<file path="config.mk">
export PLATFORM = ihp-sg13g2
export DESIGN_NAME = key_debounce
export DESIGN_NICKNAME = d
export VERILOG_FILES = /design/src/rtl/key_debounce_pkg.sv /design/src/rtl/key_debounce_ch.sv /design/src/rtl/key_debounce.sv
export SDC_FILE = /design/constraint.sdc
export NUM_CORES = 1
export LEC_CHECK = 0
export ABC_AREA = 1
export BUFFER_PORTS_ARGS = -buffer_cell sg13g2_buf_2
export CAP_MARGIN = 25
export CORE_MARGIN = 24
export CORE_UTILIZATION = 40
export DETAILED_ROUTE_END_ITERATION = 8
export PLACE_DENSITY = 0.54
export SYNTH_ARGS = -nofsm -noshare
export SYNTH_HDL_FRONTEND = slang
export SYNTH_HIERARCHICAL = 1
export SYNTH_SLANG_ARGS = --single-unit
</file>
<file path="constraint.sdc">
create_clock -name clk -period 2.15 [get_ports clk]
set_input_delay 0 -clock clk [delete_from_list [all_inputs] [get_ports clk]]
set_output_delay 0 -clock clk [all_outputs]
set_load 0.005 [all_outputs]
</file>
<file path="src/rtl/key_debounce_pkg.sv">
// Shared definitions for push-button debounce blocks: FSM state encoding and
// the default filter count (20 ms at 50 MHz).
package key_debounce_pkg;

  typedef logic [1:0] key_state_t;

  localparam key_state_t ST_IDLE       = 2'd0;
  localparam key_state_t ST_PRESS_FILT = 2'd1;
  localparam key_state_t ST_DOWN       = 2'd2;
  localparam key_state_t ST_REL_FILT   = 2'd3;

  localparam int KEY_CNT_MAX_DEFAULT = 999_999;

endpackage

</file>
<file path="src/rtl/key_debounce_ch.sv">
// One debounce channel: input synchronizer, saturating filter counter and
// press/release FSM. press_o is a combinational one-cycle event.
module key_debounce_ch
  import key_debounce_pkg::*;
#(
  parameter int CNT_MAX     = KEY_CNT_MAX_DEFAULT,
  parameter int SYNC_STAGES = 2
) (
  input  logic clk,
  input  logic rst_n,
  input  logic key_in,
  output logic press_o
);

  localparam int CW = (CNT_MAX > 0) ? $clog2(CNT_MAX + 1) : 1;
  localparam logic [CW-1:0] CNT_TOP = CW'(CNT_MAX);

  logic [SYNC_STAGES-1:0] sync_q, sync_d;
  key_state_t             state_q, state_d;
  logic [CW-1:0]          cnt_q, cnt_d;
  logic                   key_s;
  logic                   press;

  // Synchronizer resets to all ones so a held key looks released after reset.
  assign sync_d = (sync_q << 1) | SYNC_STAGES'(key_in);
  assign key_s  = sync_q[SYNC_STAGES-1];

  always_comb begin
    state_d = state_q;
    cnt_d   = cnt_q;
    press   = 1'b0;
    case (state_q)
      ST_IDLE: begin
        if (!key_s) begin
          state_d = ST_PRESS_FILT;
          cnt_d   = '0;
        end
      end
      ST_PRESS_FILT: begin
        if (key_s) begin
          state_d = ST_IDLE;
          cnt_d   = '0;
        end else if (cnt_q == CNT_TOP) begin
          state_d = ST_DOWN;
          cnt_d   = '0;
          press   = 1'b1;
        end else begin
          cnt_d = cnt_q + CW'(1);
        end
      end
      ST_DOWN: begin
        if (key_s) begin
          state_d = ST_REL_FILT;
          cnt_d   = '0;
        end
      end
      ST_REL_FILT: begin
        if (!key_s) begin
          state_d = ST_DOWN;
          cnt_d   = '0;
        end else if (cnt_q == CNT_TOP) begin
          state_d = ST_IDLE;
          cnt_d   = '0;
        end else begin
          cnt_d = cnt_q + CW'(1);
        end
      end
      default: begin
        state_d = ST_IDLE;
        cnt_d   = '0;
      end
    endcase
  end

  always_ff @(posedge clk or negedge rst_n) begin
    if (!rst_n) begin
      sync_q  <= '1;
      state_q <= ST_IDLE;
      cnt_q   <= '0;
    end else begin
      sync_q  <= sync_d;
      state_q <= state_d;
      cnt_q   <= cnt_d;
    end
  end

  assign press_o = press;

endmodule

</file>
<file path="src/rtl/key_debounce.sv">
// Two-key debouncer (write/read) with arbitration so the registered press
// pulses never overlap; a colliding event is deferred by one clock.
module key_debounce
  import key_debounce_pkg::*;
#(
  parameter int CNT_MAX     = KEY_CNT_MAX_DEFAULT,
  parameter int SYNC_STAGES = 2
) (
  input  logic clk,
  input  logic rst_n,
  input  logic key_in_wr,
  input  logic key_in_rd,
  output logic key_wr,
  output logic key_rd
);

  logic wr_ev, rd_ev;
  logic wr_pend_q, wr_pend_d;
  logic rd_pend_q, rd_pend_d;
  logic key_wr_q, key_wr_d;
  logic key_rd_q, key_rd_d;

  key_debounce_ch #(.CNT_MAX(CNT_MAX), .SYNC_STAGES(SYNC_STAGES)) u_ch_wr (
    .clk    (clk),
    .rst_n  (rst_n),
    .key_in (key_in_wr),
    .press_o(wr_ev)
  );

  key_debounce_ch #(.CNT_MAX(CNT_MAX), .SYNC_STAGES(SYNC_STAGES)) u_ch_rd (
    .clk    (clk),
    .rst_n  (rst_n),
    .key_in (key_in_rd),
    .press_o(rd_ev)
  );

  // A pending rd always drains first; otherwise wr has priority over a fresh rd.
  always_comb begin
    key_wr_d  = 1'b0;
    key_rd_d  = 1'b0;
    wr_pend_d = 1'b0;
    rd_pend_d = 1'b0;
    if (rd_pend_q) begin
      key_rd_d  = 1'b1;
      wr_pend_d = wr_ev | wr_pend_q;
      rd_pend_d = rd_ev;
    end else if (wr_pend_q || wr_ev) begin
      key_wr_d  = 1'b1;
      wr_pend_d = wr_pend_q & wr_ev;
      rd_pend_d = rd_ev;
    end else if (rd_ev) begin
      key_rd_d = 1'b1;
    end
  end

  always_ff @(posedge clk or negedge rst_n) begin
    if (!rst_n) begin
      wr_pend_q <= 1'b0;
      rd_pend_q <= 1'b0;
      key_wr_q  <= 1'b0;
      key_rd_q  <= 1'b0;
    end else begin
      wr_pend_q <= wr_pend_d;
      rd_pend_q <= rd_pend_d;
      key_wr_q  <= key_wr_d;
      key_rd_q  <= key_rd_d;
    end
  end

  assign key_wr = key_wr_q;
  assign key_rd = key_rd_q;

endmodule

</file>
Word level (Yosys, flattened, before mapping)
Cells that the tools add are included.
{"block": "word_totals", "ramBits": 0, "latchBits": 0, "memories": 0, "inputBits": 4, "reg_bits": 52, "out_inout_bits": 2, "rom_bits": 0, "word_cells": 80}
{"block": "classes", "eq_ne": 16, "muxes": 41, "n_shift": 0, "n_addsub": 2, "mul": 0, "n_bitwise": 4, "order_cmp": 0, "div": 0, "reduce_logical": 7}
{"cell": "$mux 20", "count": 10}
{"cell": "$pmux 20 s4", "count": 2}
{"cell": "$add 20x1->20 const B", "count": 2}
{"cell": "$eq 20x20->1 const B", "count": 2}
{"cell": "$mux 2", "count": 12}
{"cell": "$pmux 2 s4", "count": 2}
{"cell": "$mux 1", "count": 15}
{"cell": "$eq 2x2->1 const B", "count": 4}
{"cell": "$reduce_and 4->1", "count": 2}
{"cell": "$ne 3x1->1 const B", "count": 2}
{"cell": "$ne 3x3->1 const B", "count": 2}
{"cell": "$eq 2x1->1 const B", "count": 2}
{"cell": "$logic_not 2->1", "count": 2}
{"cell": "$ne 2x1->1 const B", "count": 2}
{"cell": "$ne 2x2->1 const B", "count": 2}
{"cell": "$or 2x1->2", "count": 2}
{"cell": "$reduce_and 2->1", "count": 2}
{"cell": "$and 1x1->1", "count": 1}
{"cell": "$logic_or 1x1->1", "count": 1}
{"cell": "$or 1x1->1", "count": 1}

Depth between registers and ports, before layout
Gate-level depths: netlist of run 1.
{"block": "logic_depth", "depth_word": 7, "ltp_mapped": 12, "depth_no_buf": 12}

By module
The synthesis of run 1 kept the hierarchy.
{"mod": "key_debounce_ch (u_ch_rd)", "area_each_um2": 2233.5, "seq_area_each_um2": 1175.7, "cells_each": 146, "n_inst": 1}
{"mod": "key_debounce_ch (u_ch_wr)", "area_each_um2": 2157.3, "seq_area_each_um2": 1175.7, "cells_each": 140, "n_inst": 1}
{"mod": "key_debounce", "area_each_um2": 293.9, "seq_area_each_um2": 196.0, "cells_each": 16, "n_inst": 1}

Worst setup path after synthesis of run 1
No wires, ideal clock.
{"block": "synth_timing", "path_type": "register -> register", "start": "register u_ch_wr.cnt_q[0]", "end": "register u_ch_wr.cnt_q[17]", "setup_ns": 0.125, "setup_slack_ns": 0.481, "period_less_slack_ns": 1.669, "stages_incl_launch_ff": 12, "n_path_buf": 0, "t_required_ns": 2.025, "t_arrival_ns": 1.543, "path_cell_list": "dfrbpq_1 > nand2_2 > nor3_2 > nand4_1 > nor3_2 > nand4_1 > nor3_2 > nand3_1 > nor2_2 > and2_1 > nor2_1 > nor3_2"}
{"block": "synth_between", "elab_chain_len": 4, "word_cells_on_any_way": 6, "cone_classes": "add/sub: 1; eq/ne: 1; mux: 4"}
{"element": "from (decl)", "line_no": "key_debounce_ch.sv:20", "rtl": "logic [CW-1:0] cnt_q, cnt_d;"}
{"element": "from (signal assigned)", "line_no": "key_debounce_ch.sv:83", "rtl": "cnt_q <= cnt_d;"}
{"element": "$add 20x1->20 / $eq 20x20->1 (equally long branches)"}
{"element": "$mux 20 *", "line_no": "key_debounce_ch.sv:43, key_debounce_ch.sv:61"}
{"element": "$mux 20, on equally long branches", "line_no": "key_debounce_ch.sv:58, key_debounce_ch.sv:40"}
{"element": "$pmux 20 s4 *", "line_no": "key_debounce_ch.sv:32", "rtl": "case (state_q)"}
Mark *: on every way between the ends. The rest lies on a longest branch, timed or not.
A chain may end at the register's enable or synchronous reset.

Worst setup path after layout of run 1
Ends and elaborated chain as after synthesis.

==> flow_summary.toml, run 1 <==
[outcome]
outcome = "finished, final reports clean"

[detailed_routing]
vias_per_cell = 6.10
drtPass1Iterations = 4
drt-total-wl_um = 6700
drc = 0
postRouteAntennaNets = 0
vias = 2051
wl_metal2_um = 3570
wl_metal3_um = 2990
wire_per_inst_um = 20.0
route.metal4.wl_um = 143
drt_iter0_drc = 86

[place]
place_area_sq_um = 4800
hpwlAfterDp_um = 5060
post-place-ws_ns = 0.238
placedCellCount = 317
portBuffers = 5
routabilityCongestion = 0.471

[critical_path]
crit_path_start_kind = "register"
end_kind = "register"
required_ns = 2.26
crit_arrival_ns = 2.06
crit_path_max_incr_delay_ns = 0.26
cp_cell_sequence = "nand2_2 > nor3_2 > nand4_1 > nor3_2 > nand4_1 > nor3_2 > nand3_1 > buf_4 > nor2_2 > and2_1 > nor2_1 > nor3_2"
criticalPathCategory = "reg2reg"
cpMostUsedCell = "nor3_2"
path_max_fanout = 6
cpMaxStageDelayCell = "nand4_1"

[synthesis]
synth_seq_cells = 52
synthCells = 302
synth_warnings = 5
yosys.cell_types.count = 23
ys_seq_area_share_pct = 54.4
syn_area_sq_um = 4680
synth_nets = 306
synth.avg_cell_area_sq_um = 15.5

[floorplan]
initial_core_util_pct = 42.5
fp.dieH_um = 156
die_area_sq_um = 24400
taps = 0
num_rows = 27
die-width_um = 156
core_sq_um = 11000
ioPinCount = 6

[power]
p_leak_nw = 394
ir_drop_mv = 3.02
finalPower_mw = 1.74
p_per_area_nw_per_um2 = 346

[sta]
tns_ns = 0
period_share_pct = 90.9
slew_violations = 0
relSlewSlack_pct = 87.0
fmax_ghz = 0.511
holdWs_ns = 0.197
rsz0062_at_grt = "false"
tightest_slew_ns = 0.325
finalHoldViolCount = 0
fin_ws_ns = 0.195
drv_fanout = 0
final-setup-viol-count = 0
final.setup_skew_ns = 0.00837
fin_crit_ns = 1.96

[hold_path]
hp-class = "reg2reg"

[clocking]
h-tree-depth = 3
cts_root_buf = "buf_4"
cts_tree = "built"
cts_resized = 0
cts_buffer_depth = 2
clock-sinks = 52
clkTransAtPathRegs_ns = 0.05
cts_buffers = 9
clk_latency_ns = 0.24

[global_routing]
grt_pass1_vias = 1999
grt_antenna_before_repair = 0
grt_max_degree = 9
grt_pass1_wl_um = 11300
grt-ovfl-total = 0
grt_util_all_layers_pct = 4.08

[flow_run]
maxCapViolations = 0

[layout]
drive_above_1_share_pct = 10.7
finalNonFillerCells = 336
postLayoutCellArea_sq_um = 5030
antenna_cells = 0
syn2layout_area_growth_pct = 7.44
nets = 338
fillCellCount = 657
final_util_pct = 45.7
## repair_timing
action	CTS	global route
hold endpoints to repair	7	0
endpoints found under the setup margin	0	2
hold buffers	3	0
setup buffers	0	3
## worst max-delay path: cells and delay by family, from the launching register on
family / cells / cell delay [ns]
DFF: 1 / 0.19
and+or+nand+nor: 11 / 1.54
buffers and inverters: 1 / 0.10
## final timing paths
path                            slack [ns]  depth (start not counted)           endpoint         startpoint
min in group asynchronous             0.36                          2          rd_pend_q              rst_n
worst max register to register        0.19                         12  u_ch_wr/cnt_q[17]   u_ch_wr/cnt_q[0]
worst min register to register        0.20                          0  u_ch_wr/sync_q[1]  u_ch_wr/sync_q[0]
worst min-delay path                  0.20                          0  u_ch_wr/sync_q[1]  u_ch_wr/sync_q[0]
max in group asynchronous             1.17                          5   u_ch_rd/cnt_q[9]              rst_n
worst max-delay path                  0.19                         12  u_ch_wr/cnt_q[17]   u_ch_wr/cnt_q[0]
## logic make-up after synthesis
| kind of cell | count (synthesis) | synth area share [%] |
|---|---|---|
| AOI/OAI and AO/OA | 58 | 11.2 |
| xor gates and xnor gates | 2 | 0.620 |
| buffers and inverters | 52 | 6.20 |
| DFF | 52 | 54.4 |
| and+or+nand+nor | 138 | 27.6 |
## state kept, by name (all words and copies together) (netlist names)
register         cells
key_rd               1
rd_pend_q            1
u_ch_rd/sync_q       2
key_wr               1
u_ch_rd/cnt_q       20
u_ch_rd/state_q      2
u_ch_wr/state_q      2
u_ch_wr/cnt_q       20
u_ch_wr/sync_q       2
wr_pend_q            1
## synth_stat cells (all sizes together)
library cell  count  share of area, %
a21oi            22               4.3
and2              3              0.58
and3              2              0.54
buf               3              0.46
dfrbpq           52                54
inv              49               5.7
nand2            37               6.0
nand2b            6               1.3
nand3            27               5.2
nand3b            2              0.54
nand4            12               2.8
nor2             28               4.6
nor2b             3              0.58
nor3             16               5.0
nor4              2              0.46
o21ai            36               7.0
xnor2             1              0.31
xor2              1              0.31
## layer usage
| layer | part of all wire, % | track usage (%) | vias to the layer above |
|---|---|---|---|
| Metal2 | 53 | 10.2 | 905 |
| Metal4 | 2.1 | 0 | 0 |
| Metal5 | 0 | 0 | - |
| Metal1 | - | - | 1111 |
| Metal3 | 45 | 6.51 | 35 |
## area by class of cell
| type | count | area [sq um] | area share (%) |
|---|---|---|---|
| Clock buffer | 9 | 131 | 2.60 |
| Clock inverter | 4 | 21.8 | 0.433 |
| Inverter | 49 | 269 | 5.34 |
| Multi-Input combinational cell | 198 | 1850 | 36.7 |
| Sequential cell | 52 | 2550 | 50.6 |
| Timing Repair Buffer | 24 | 218 | 4.33 |
## layout by cell type (no fill, tap or decap), drive strengths merged, types with 3 or more instances in the layout
cell,n
dlygate4sd3,3
nand2,37
nor2b,3
nor2,28
inv,53
buf,30
nand4,12
dfrbpq,52
and2,3
o21ai,36
nand2b,6
nor3,16
a21oi,22
nand3,27
## report_power, final
part / switching (mW) / total [mW] / internal, mW
Sequential: 0.00496 / 1.32 / 1.31
Combinational: 0.0384 / 0.0540 / 0.0156
Clock: 0.209 / 0.370 / 0.160
(Power assumes the default switching activity.)
==> run 2: changes to the inputs <==
Settings changed: RECOVER_POWER set to 100.
==> run 2 against run 1 <==
  * Flip-flop and latch count is the same
  * Sequential share of layout area increased by 0.16 points
  * Routed wire length grew 0.12%
  * Cell count unchanged
  * Core utilization fell by 0.15 points
  * First-iteration DRC count rose by 13%
  * Power barely moved
  * Die area did not move
  * Clock power hardly changed
==> flow_summary.toml, run 2 (same netlist as run 1, synthesis figures left out) <==
[outcome]
outcome = "finished, final reports clean"

[sta]
drv_fanout = 0
finalHoldViolCount = 0
fin_crit_ns = 1.95
slew_violations = 0
relSlewSlack_pct = 87.1
holdWs_ns = 0.197
final.setup_skew_ns = 0.00869
fmax_ghz = 0.512
final-setup-viol-count = 0
tns_ns = 0
rsz0062_at_grt = "false"
tightest_slew_ns = 0.324
period_share_pct = 90.8

[clocking]
cts_buffers = 9
cts_buffer_depth = 2
cts_resized = 0
h-tree-depth = 3
clk_latency_ns = 0.24
clock-sinks = 52
clkTransAtPathRegs_ns = 0.05
cts_root_buf = "buf_4"
cts_tree = "built"

[power]
power_switching_mw = 0.253
p_sw_share_pct = 14.6
p_leak_nw = 394
p_clk_share_pct = 21.3
intPower_mw = 1.49
power_frac_comb_pct = 3.1
p_per_area_nw_per_um2 = 347
ir_drop_mv = 3.02
p_seq_share_pct = 75.6

[critical_path]
path_max_fanout = 6
criticalPathCategory = "reg2reg"
end_kind = "register"
r2r_end = "u_ch_wr/cnt_q[17]"
r2r_setup_slack_ns = 0.20
rr_worst_depth = 12
crit_arrival_ns = 2.06
required_ns = 2.26
worstReg2RegStart = "u_ch_wr/cnt_q[0]"
crit_path_start_kind = "register"

[detailed_routing]
postRouteAntennaNets = 0
drt-total-wl_um = 6710
wire_per_inst_um = 20.0
vias = 2049
wl_metal2_um = 3530
wl_metal3_um = 3020
drt_iter0_drc = 97
route.metal4.wl_um = 155
drc = 0
vias_per_cell = 6.10
drtPass1Iterations = 4

[hold_path]
hp-start = "u_ch_wr/sync_q[0]"
hp-class = "reg2reg"
hold_end = "u_ch_wr/sync_q[1]"
hold-path-cell-count = 0

[global_routing]
grt-ovfl-total = 0
grt_antenna_before_repair = 0
grt_pass1_vias = 1999
grt_util_all_layers_pct = 4.08
grt_pass1_wl_um = 11300
grt_max_degree = 9

[floorplan]
ioPinCount = 6
die_area_sq_um = 24400
taps = 0
die-width_um = 156
fp.dieH_um = 156
initial_core_util_pct = 42.5
num_rows = 27
core_sq_um = 11000

[layout]
top_regs = "u_ch_rd/cnt_q x20, u_ch_wr/cnt_q x20"
syn2layout_area_growth_pct = 7.09
final_cell_mix = "52 x inv_1, 52 x dfrbpq_1, 36 x o21ai_1"
fillCellCount = 661
antenna_cells = 0
finalNonFillerCells = 336
nets = 338
drive_above_1_share_pct = 9.23

[place]
placedCellCount = 317
portBuffers = 5
routabilityCongestion = 0.471
hpwlAfterDp_um = 5060

[flow_run]
maxCapViolations = 0
[run 2: layer usage]
metal	up-vias	part of all wire [%]	track usage, %
Metal1	1111	-	-
Metal2	900	53	10.2
Metal3	38	45	6.51
Metal4	0	2.3	0
Metal5	-	0	0
[run 2: repair_timing]
item                                    CTS  global route
setup buffers                             0             3
endpoints found under the hold margin     7             0
hold buffers                              3             0
endpoints found under the setup margin    0             2
[run 2: critical path, stage by stage, from the launching register on]
cell and delay [ns]:
dfrbpq_1 0.19, nand2_2 0.08, nor3_2 0.11, nand4_1 0.25, nor3_2 0.22, nand4_1 0.26
nor3_2 0.20, nand3_1 0.13, buf_4 0.10, nor2_2 0.07, and2_1 0.11, nor2_1 0.05
nor3_2 0.06
[run 2: layout make-up]
type	count	area [sq um]	share of cell area, %
clock inverters	4	21.8	0.434
clock buffers	9	131	2.60
multi-input cells	198	1840	36.6
inverters	49	269	5.35
flip-flops and latches	52	2550	50.8
repair buffers	24	212	4.23
[run 2: power groups by stage]
stage / sequential (mW) / combinational, mW / clock (mW)
after CTS: 1.31 / 0.0553 / 0.386
final: 1.32 / 0.0536 / 0.371
after global routing: 1.31 / 0.0618 / 0.418
after global placement: 1.33 / 0.0514 / 0
after floorplan: 1.33 / 0.0253 / 0
after detailed placement: 1.33 / 0.0519 / 0
[run 2: worst max-delay path by stage]
stage / to / start / slack (ns)
global placement: u_ch_wr/cnt_q[19] / u_ch_wr/cnt_q[0] / 0.31
floorplan: u_ch_wr/cnt_q[17] / u_ch_wr/cnt_q[0] / 0.48
finish: u_ch_wr/cnt_q[17] / u_ch_wr/cnt_q[0] / 0.20
global route: u_ch_wr/cnt_q[19] / u_ch_wr/cnt_q[0] / 0.0004
CTS: u_ch_wr/cnt_q[17] / u_ch_wr/cnt_q[0] / 0.23
detailed placement: u_ch_wr/cnt_q[17] / u_ch_wr/cnt_q[0] / 0.24
[run 2: per-stage QoR]
stage                     utilization [%]  area, sq um  worst slack (ns)  power [mW]
after CTS                            45.4         5000             0.229        1.76
after global routing                 45.5         5020          0.000426        1.79
after floorplan                         -         4680             0.481        1.36
after global placement               43.6         4800             0.309        1.39
after detailed placement             43.6         4800             0.238        1.39
final                                45.5         5020             0.198        1.74
==> run 3: changes to the inputs <==
Settings changed: GPL_TIMING_DRIVEN set to 0, SYNTH_HIERARCHICAL 1 to not set.
==> run 3 against run 2 <==
  * Hold slack worse by 0.050 ns
  * Largest cell class unchanged
  * Power rose by 13%
  * Sequential power rose by 5%
  * Combinational power increased to 4.2 times the previous value
  * Clock-buffer cell count unchanged
  * Core utilization decreased by 0.12 points
  * Routed wire length is 5.0% higher
  * Synthesized cell count is 1.3% lower
  * Global-route usage is 0.35 points higher
==> flow_summary.toml, run 3 <==
[clocking]
clock-sinks = 52
clk_latency_ns = 0.23
clkTransAtPathRegs_ns = 0.05
cts_root_buf = "buf_4"
cts_tree = "built"
cts_buffer_depth = 2
cts_buffers = 9
cts_resized = 0
h-tree-depth = 3

[critical_path]
path_max_fanout = 5
criticalPathCategory = "reg2reg"
crit_path_start_kind = "register"
crit_arrival_ns = 2.00
required_ns = 2.26
end_kind = "register"

[sta]
fmax_ghz = 0.527
finalHoldViolCount = 0
rsz0062_at_grt = "true"
period_share_pct = 88.2
tightest_slew_ns = 0.258
tns_ns = 0
fin_ws_ns = 0.253
final-setup-viol-count = 0
fin_crit_ns = 1.90
relSlewSlack_pct = 89.7
final.setup_skew_ns = 0.00617
drv_fanout = 0
slew_violations = 0

[power]
p_leak_nw = 386
finalPower_mw = 1.97
ir_drop_mv = 3.18
p_per_area_nw_per_um2 = 397

[place]
placedCellCount = 317
portBuffers = 5
routabilityCongestion = 0.460
post-place-ws_ns = 0.238
hpwlAfterDp_um = 5200

[global_routing]
grt_max_degree = 9
grt_antenna_before_repair = 0
grt_pass1_vias = 2113
grt_pass1_wl_um = 12200
grt-ovfl-total = 0
grt_util_all_layers_pct = 4.43

[layout]
final_common_cell = "inv_1"
top_regs = "u_ch_rd.cnt_q x20, u_ch_wr.cnt_q x20"
drive_above_1_share_pct = 7.40
syn2layout_area_growth_pct = 8.15
finalNonFillerCells = 338
antenna_cells = 0
final_cell_mix = "56 x inv_1, 52 x dfrbpq_1, 36 x o21ai_1"
nets = 340
final_util_pct = 45.4

[detailed_routing]
drc = 0
vias = 2005
drt-total-wl_um = 7050
drtPass1Iterations = 4
drt_iter0_drc = 103
wire_per_inst_um = 20.8
postRouteAntennaNets = 0
vias_per_cell = 5.93

[floorplan]
ioPinCount = 6
die_area_sq_um = 24000
num_rows = 27
die-width_um = 155
taps = 0
core_sq_um = 10900
fp.dieH_um = 155
initial_core_util_pct = 42.0

[synthesis]
synth_top_area_share_pct = 55.6
synthCells = 298
ys_seq_area_share_pct = 55.6
ys.flop_type = "dfrbpq_1"
yosys-top-cells-count = "52 x dfrbpq_1, 52 x inv_1, 36 x o21ai_1"
synth.avg_cell_area_sq_um = 15.4
syn_area_sq_um = 4580
synth_nets = 302
yosys.cell_types.count = 20
synth_seq_cells = 52
synth_warnings = 1
yosys.area.top_type = "dfrbpq_1"
synth_area_leaders = "dfrbpq_1 56%, o21ai_1 7.1%, inv_1 6.2%"

[outcome]
outcome = "finished, final reports clean"

[hold_path]
hp-class = "in2async"

[flow_run]
maxCapViolations = 0
-- run 3: cells by family (layout without fill, tap and decap cells) --
group	after synthesis	count (layout)	share of synthesized area, %
buffers and inverters	55	95	6.65
AO/OA/AOI/OAI	54	54	10.7
flip-flops	52	52	55.6
AND/OR/NAND/NOR	134	134	26.2
XOR/XNOR	3	3	0.950
-- run 3: power by group --
group          internal, mW  switching, mW  total (mW)
Combinational        0.0574          0.167       0.225
Sequential             1.36         0.0184        1.38
Clock                 0.160          0.206       0.367
Total                  1.58          0.392        1.97
-- run 3: what timing repair did --
action | CTS | global route
setup buffers | 0 | 6
endpoints found under the hold margin | 2 | 0
setup endpoints to repair | 0 | 5
hold buffers | 2 | 0
-- run 3: through the flow --
step                area, sq um  hold slack [ns]
detailed placement         4730            0.112
floorplan                  4580           0.0508
finish                     4960            0.147
CTS                        4920            0.149
global route               4960            0.182
global placement           4630            0.112
-- run 3: layer usage --
| metal | vias to the layer above | wire length (um) | track usage [%] |
|---|---|---|---|
| Metal1 | 1098 | - | - |
| Metal2 | 885 | 3530 | 10.3 |
| Metal3 | 22 | 3430 | 7.70 |
| Metal4 | 0 | 77 | 0 |
| Metal5 | - | 0 | 0 |
-- run 3: final timing paths --
check	from	end	slack [ns]	cells after the start
min reg2reg	u_ch_wr.sync_q[0]	u_ch_wr.sync_q[1]	0.20	0
min	rst_n	u_ch_rd.cnt_q[6]	0.15	2
min in group clk	u_ch_wr.sync_q[0]	u_ch_wr.sync_q[1]	0.20	0
max	u_ch_rd.cnt_q[0]	u_ch_rd.cnt_q[19]	0.25	12
max in group asynchronous	rst_n	u_ch_rd.cnt_q[12]	1.68	3
max reg2reg	u_ch_rd.cnt_q[0]	u_ch_rd.cnt_q[19]	0.25	12
-- run 3: worst max-delay path, cell delays in order (launching register included) --
cell and delay [ns]:
dfrbpq_1 0.21, nand2_2 0.08, nor3_2 0.10, nand4_1 0.24
nor3_2 0.18, nand4_1 0.17, buf_2 0.12, nor3_2 0.15
nand3_1 0.16, nor3_2 0.13, nand2_1 0.09, nand2b_1 0.05
nor2b_1 0.09
-- run 3: layout make-up --
| cell class | instances | area [sq um] |
|---|---|---|
| fill | 681 | 5970 |
| sequential | 52 | 2550 |
| multi-input combinational | 191 | 1730 |
| inverter | 52 | 283 |
| timing repair buffer | 27 | 221 |
| clock buffer | 9 | 131 |
| clock inverter | 4 | 21.8 |
| buffer | 3 | 21.8 |
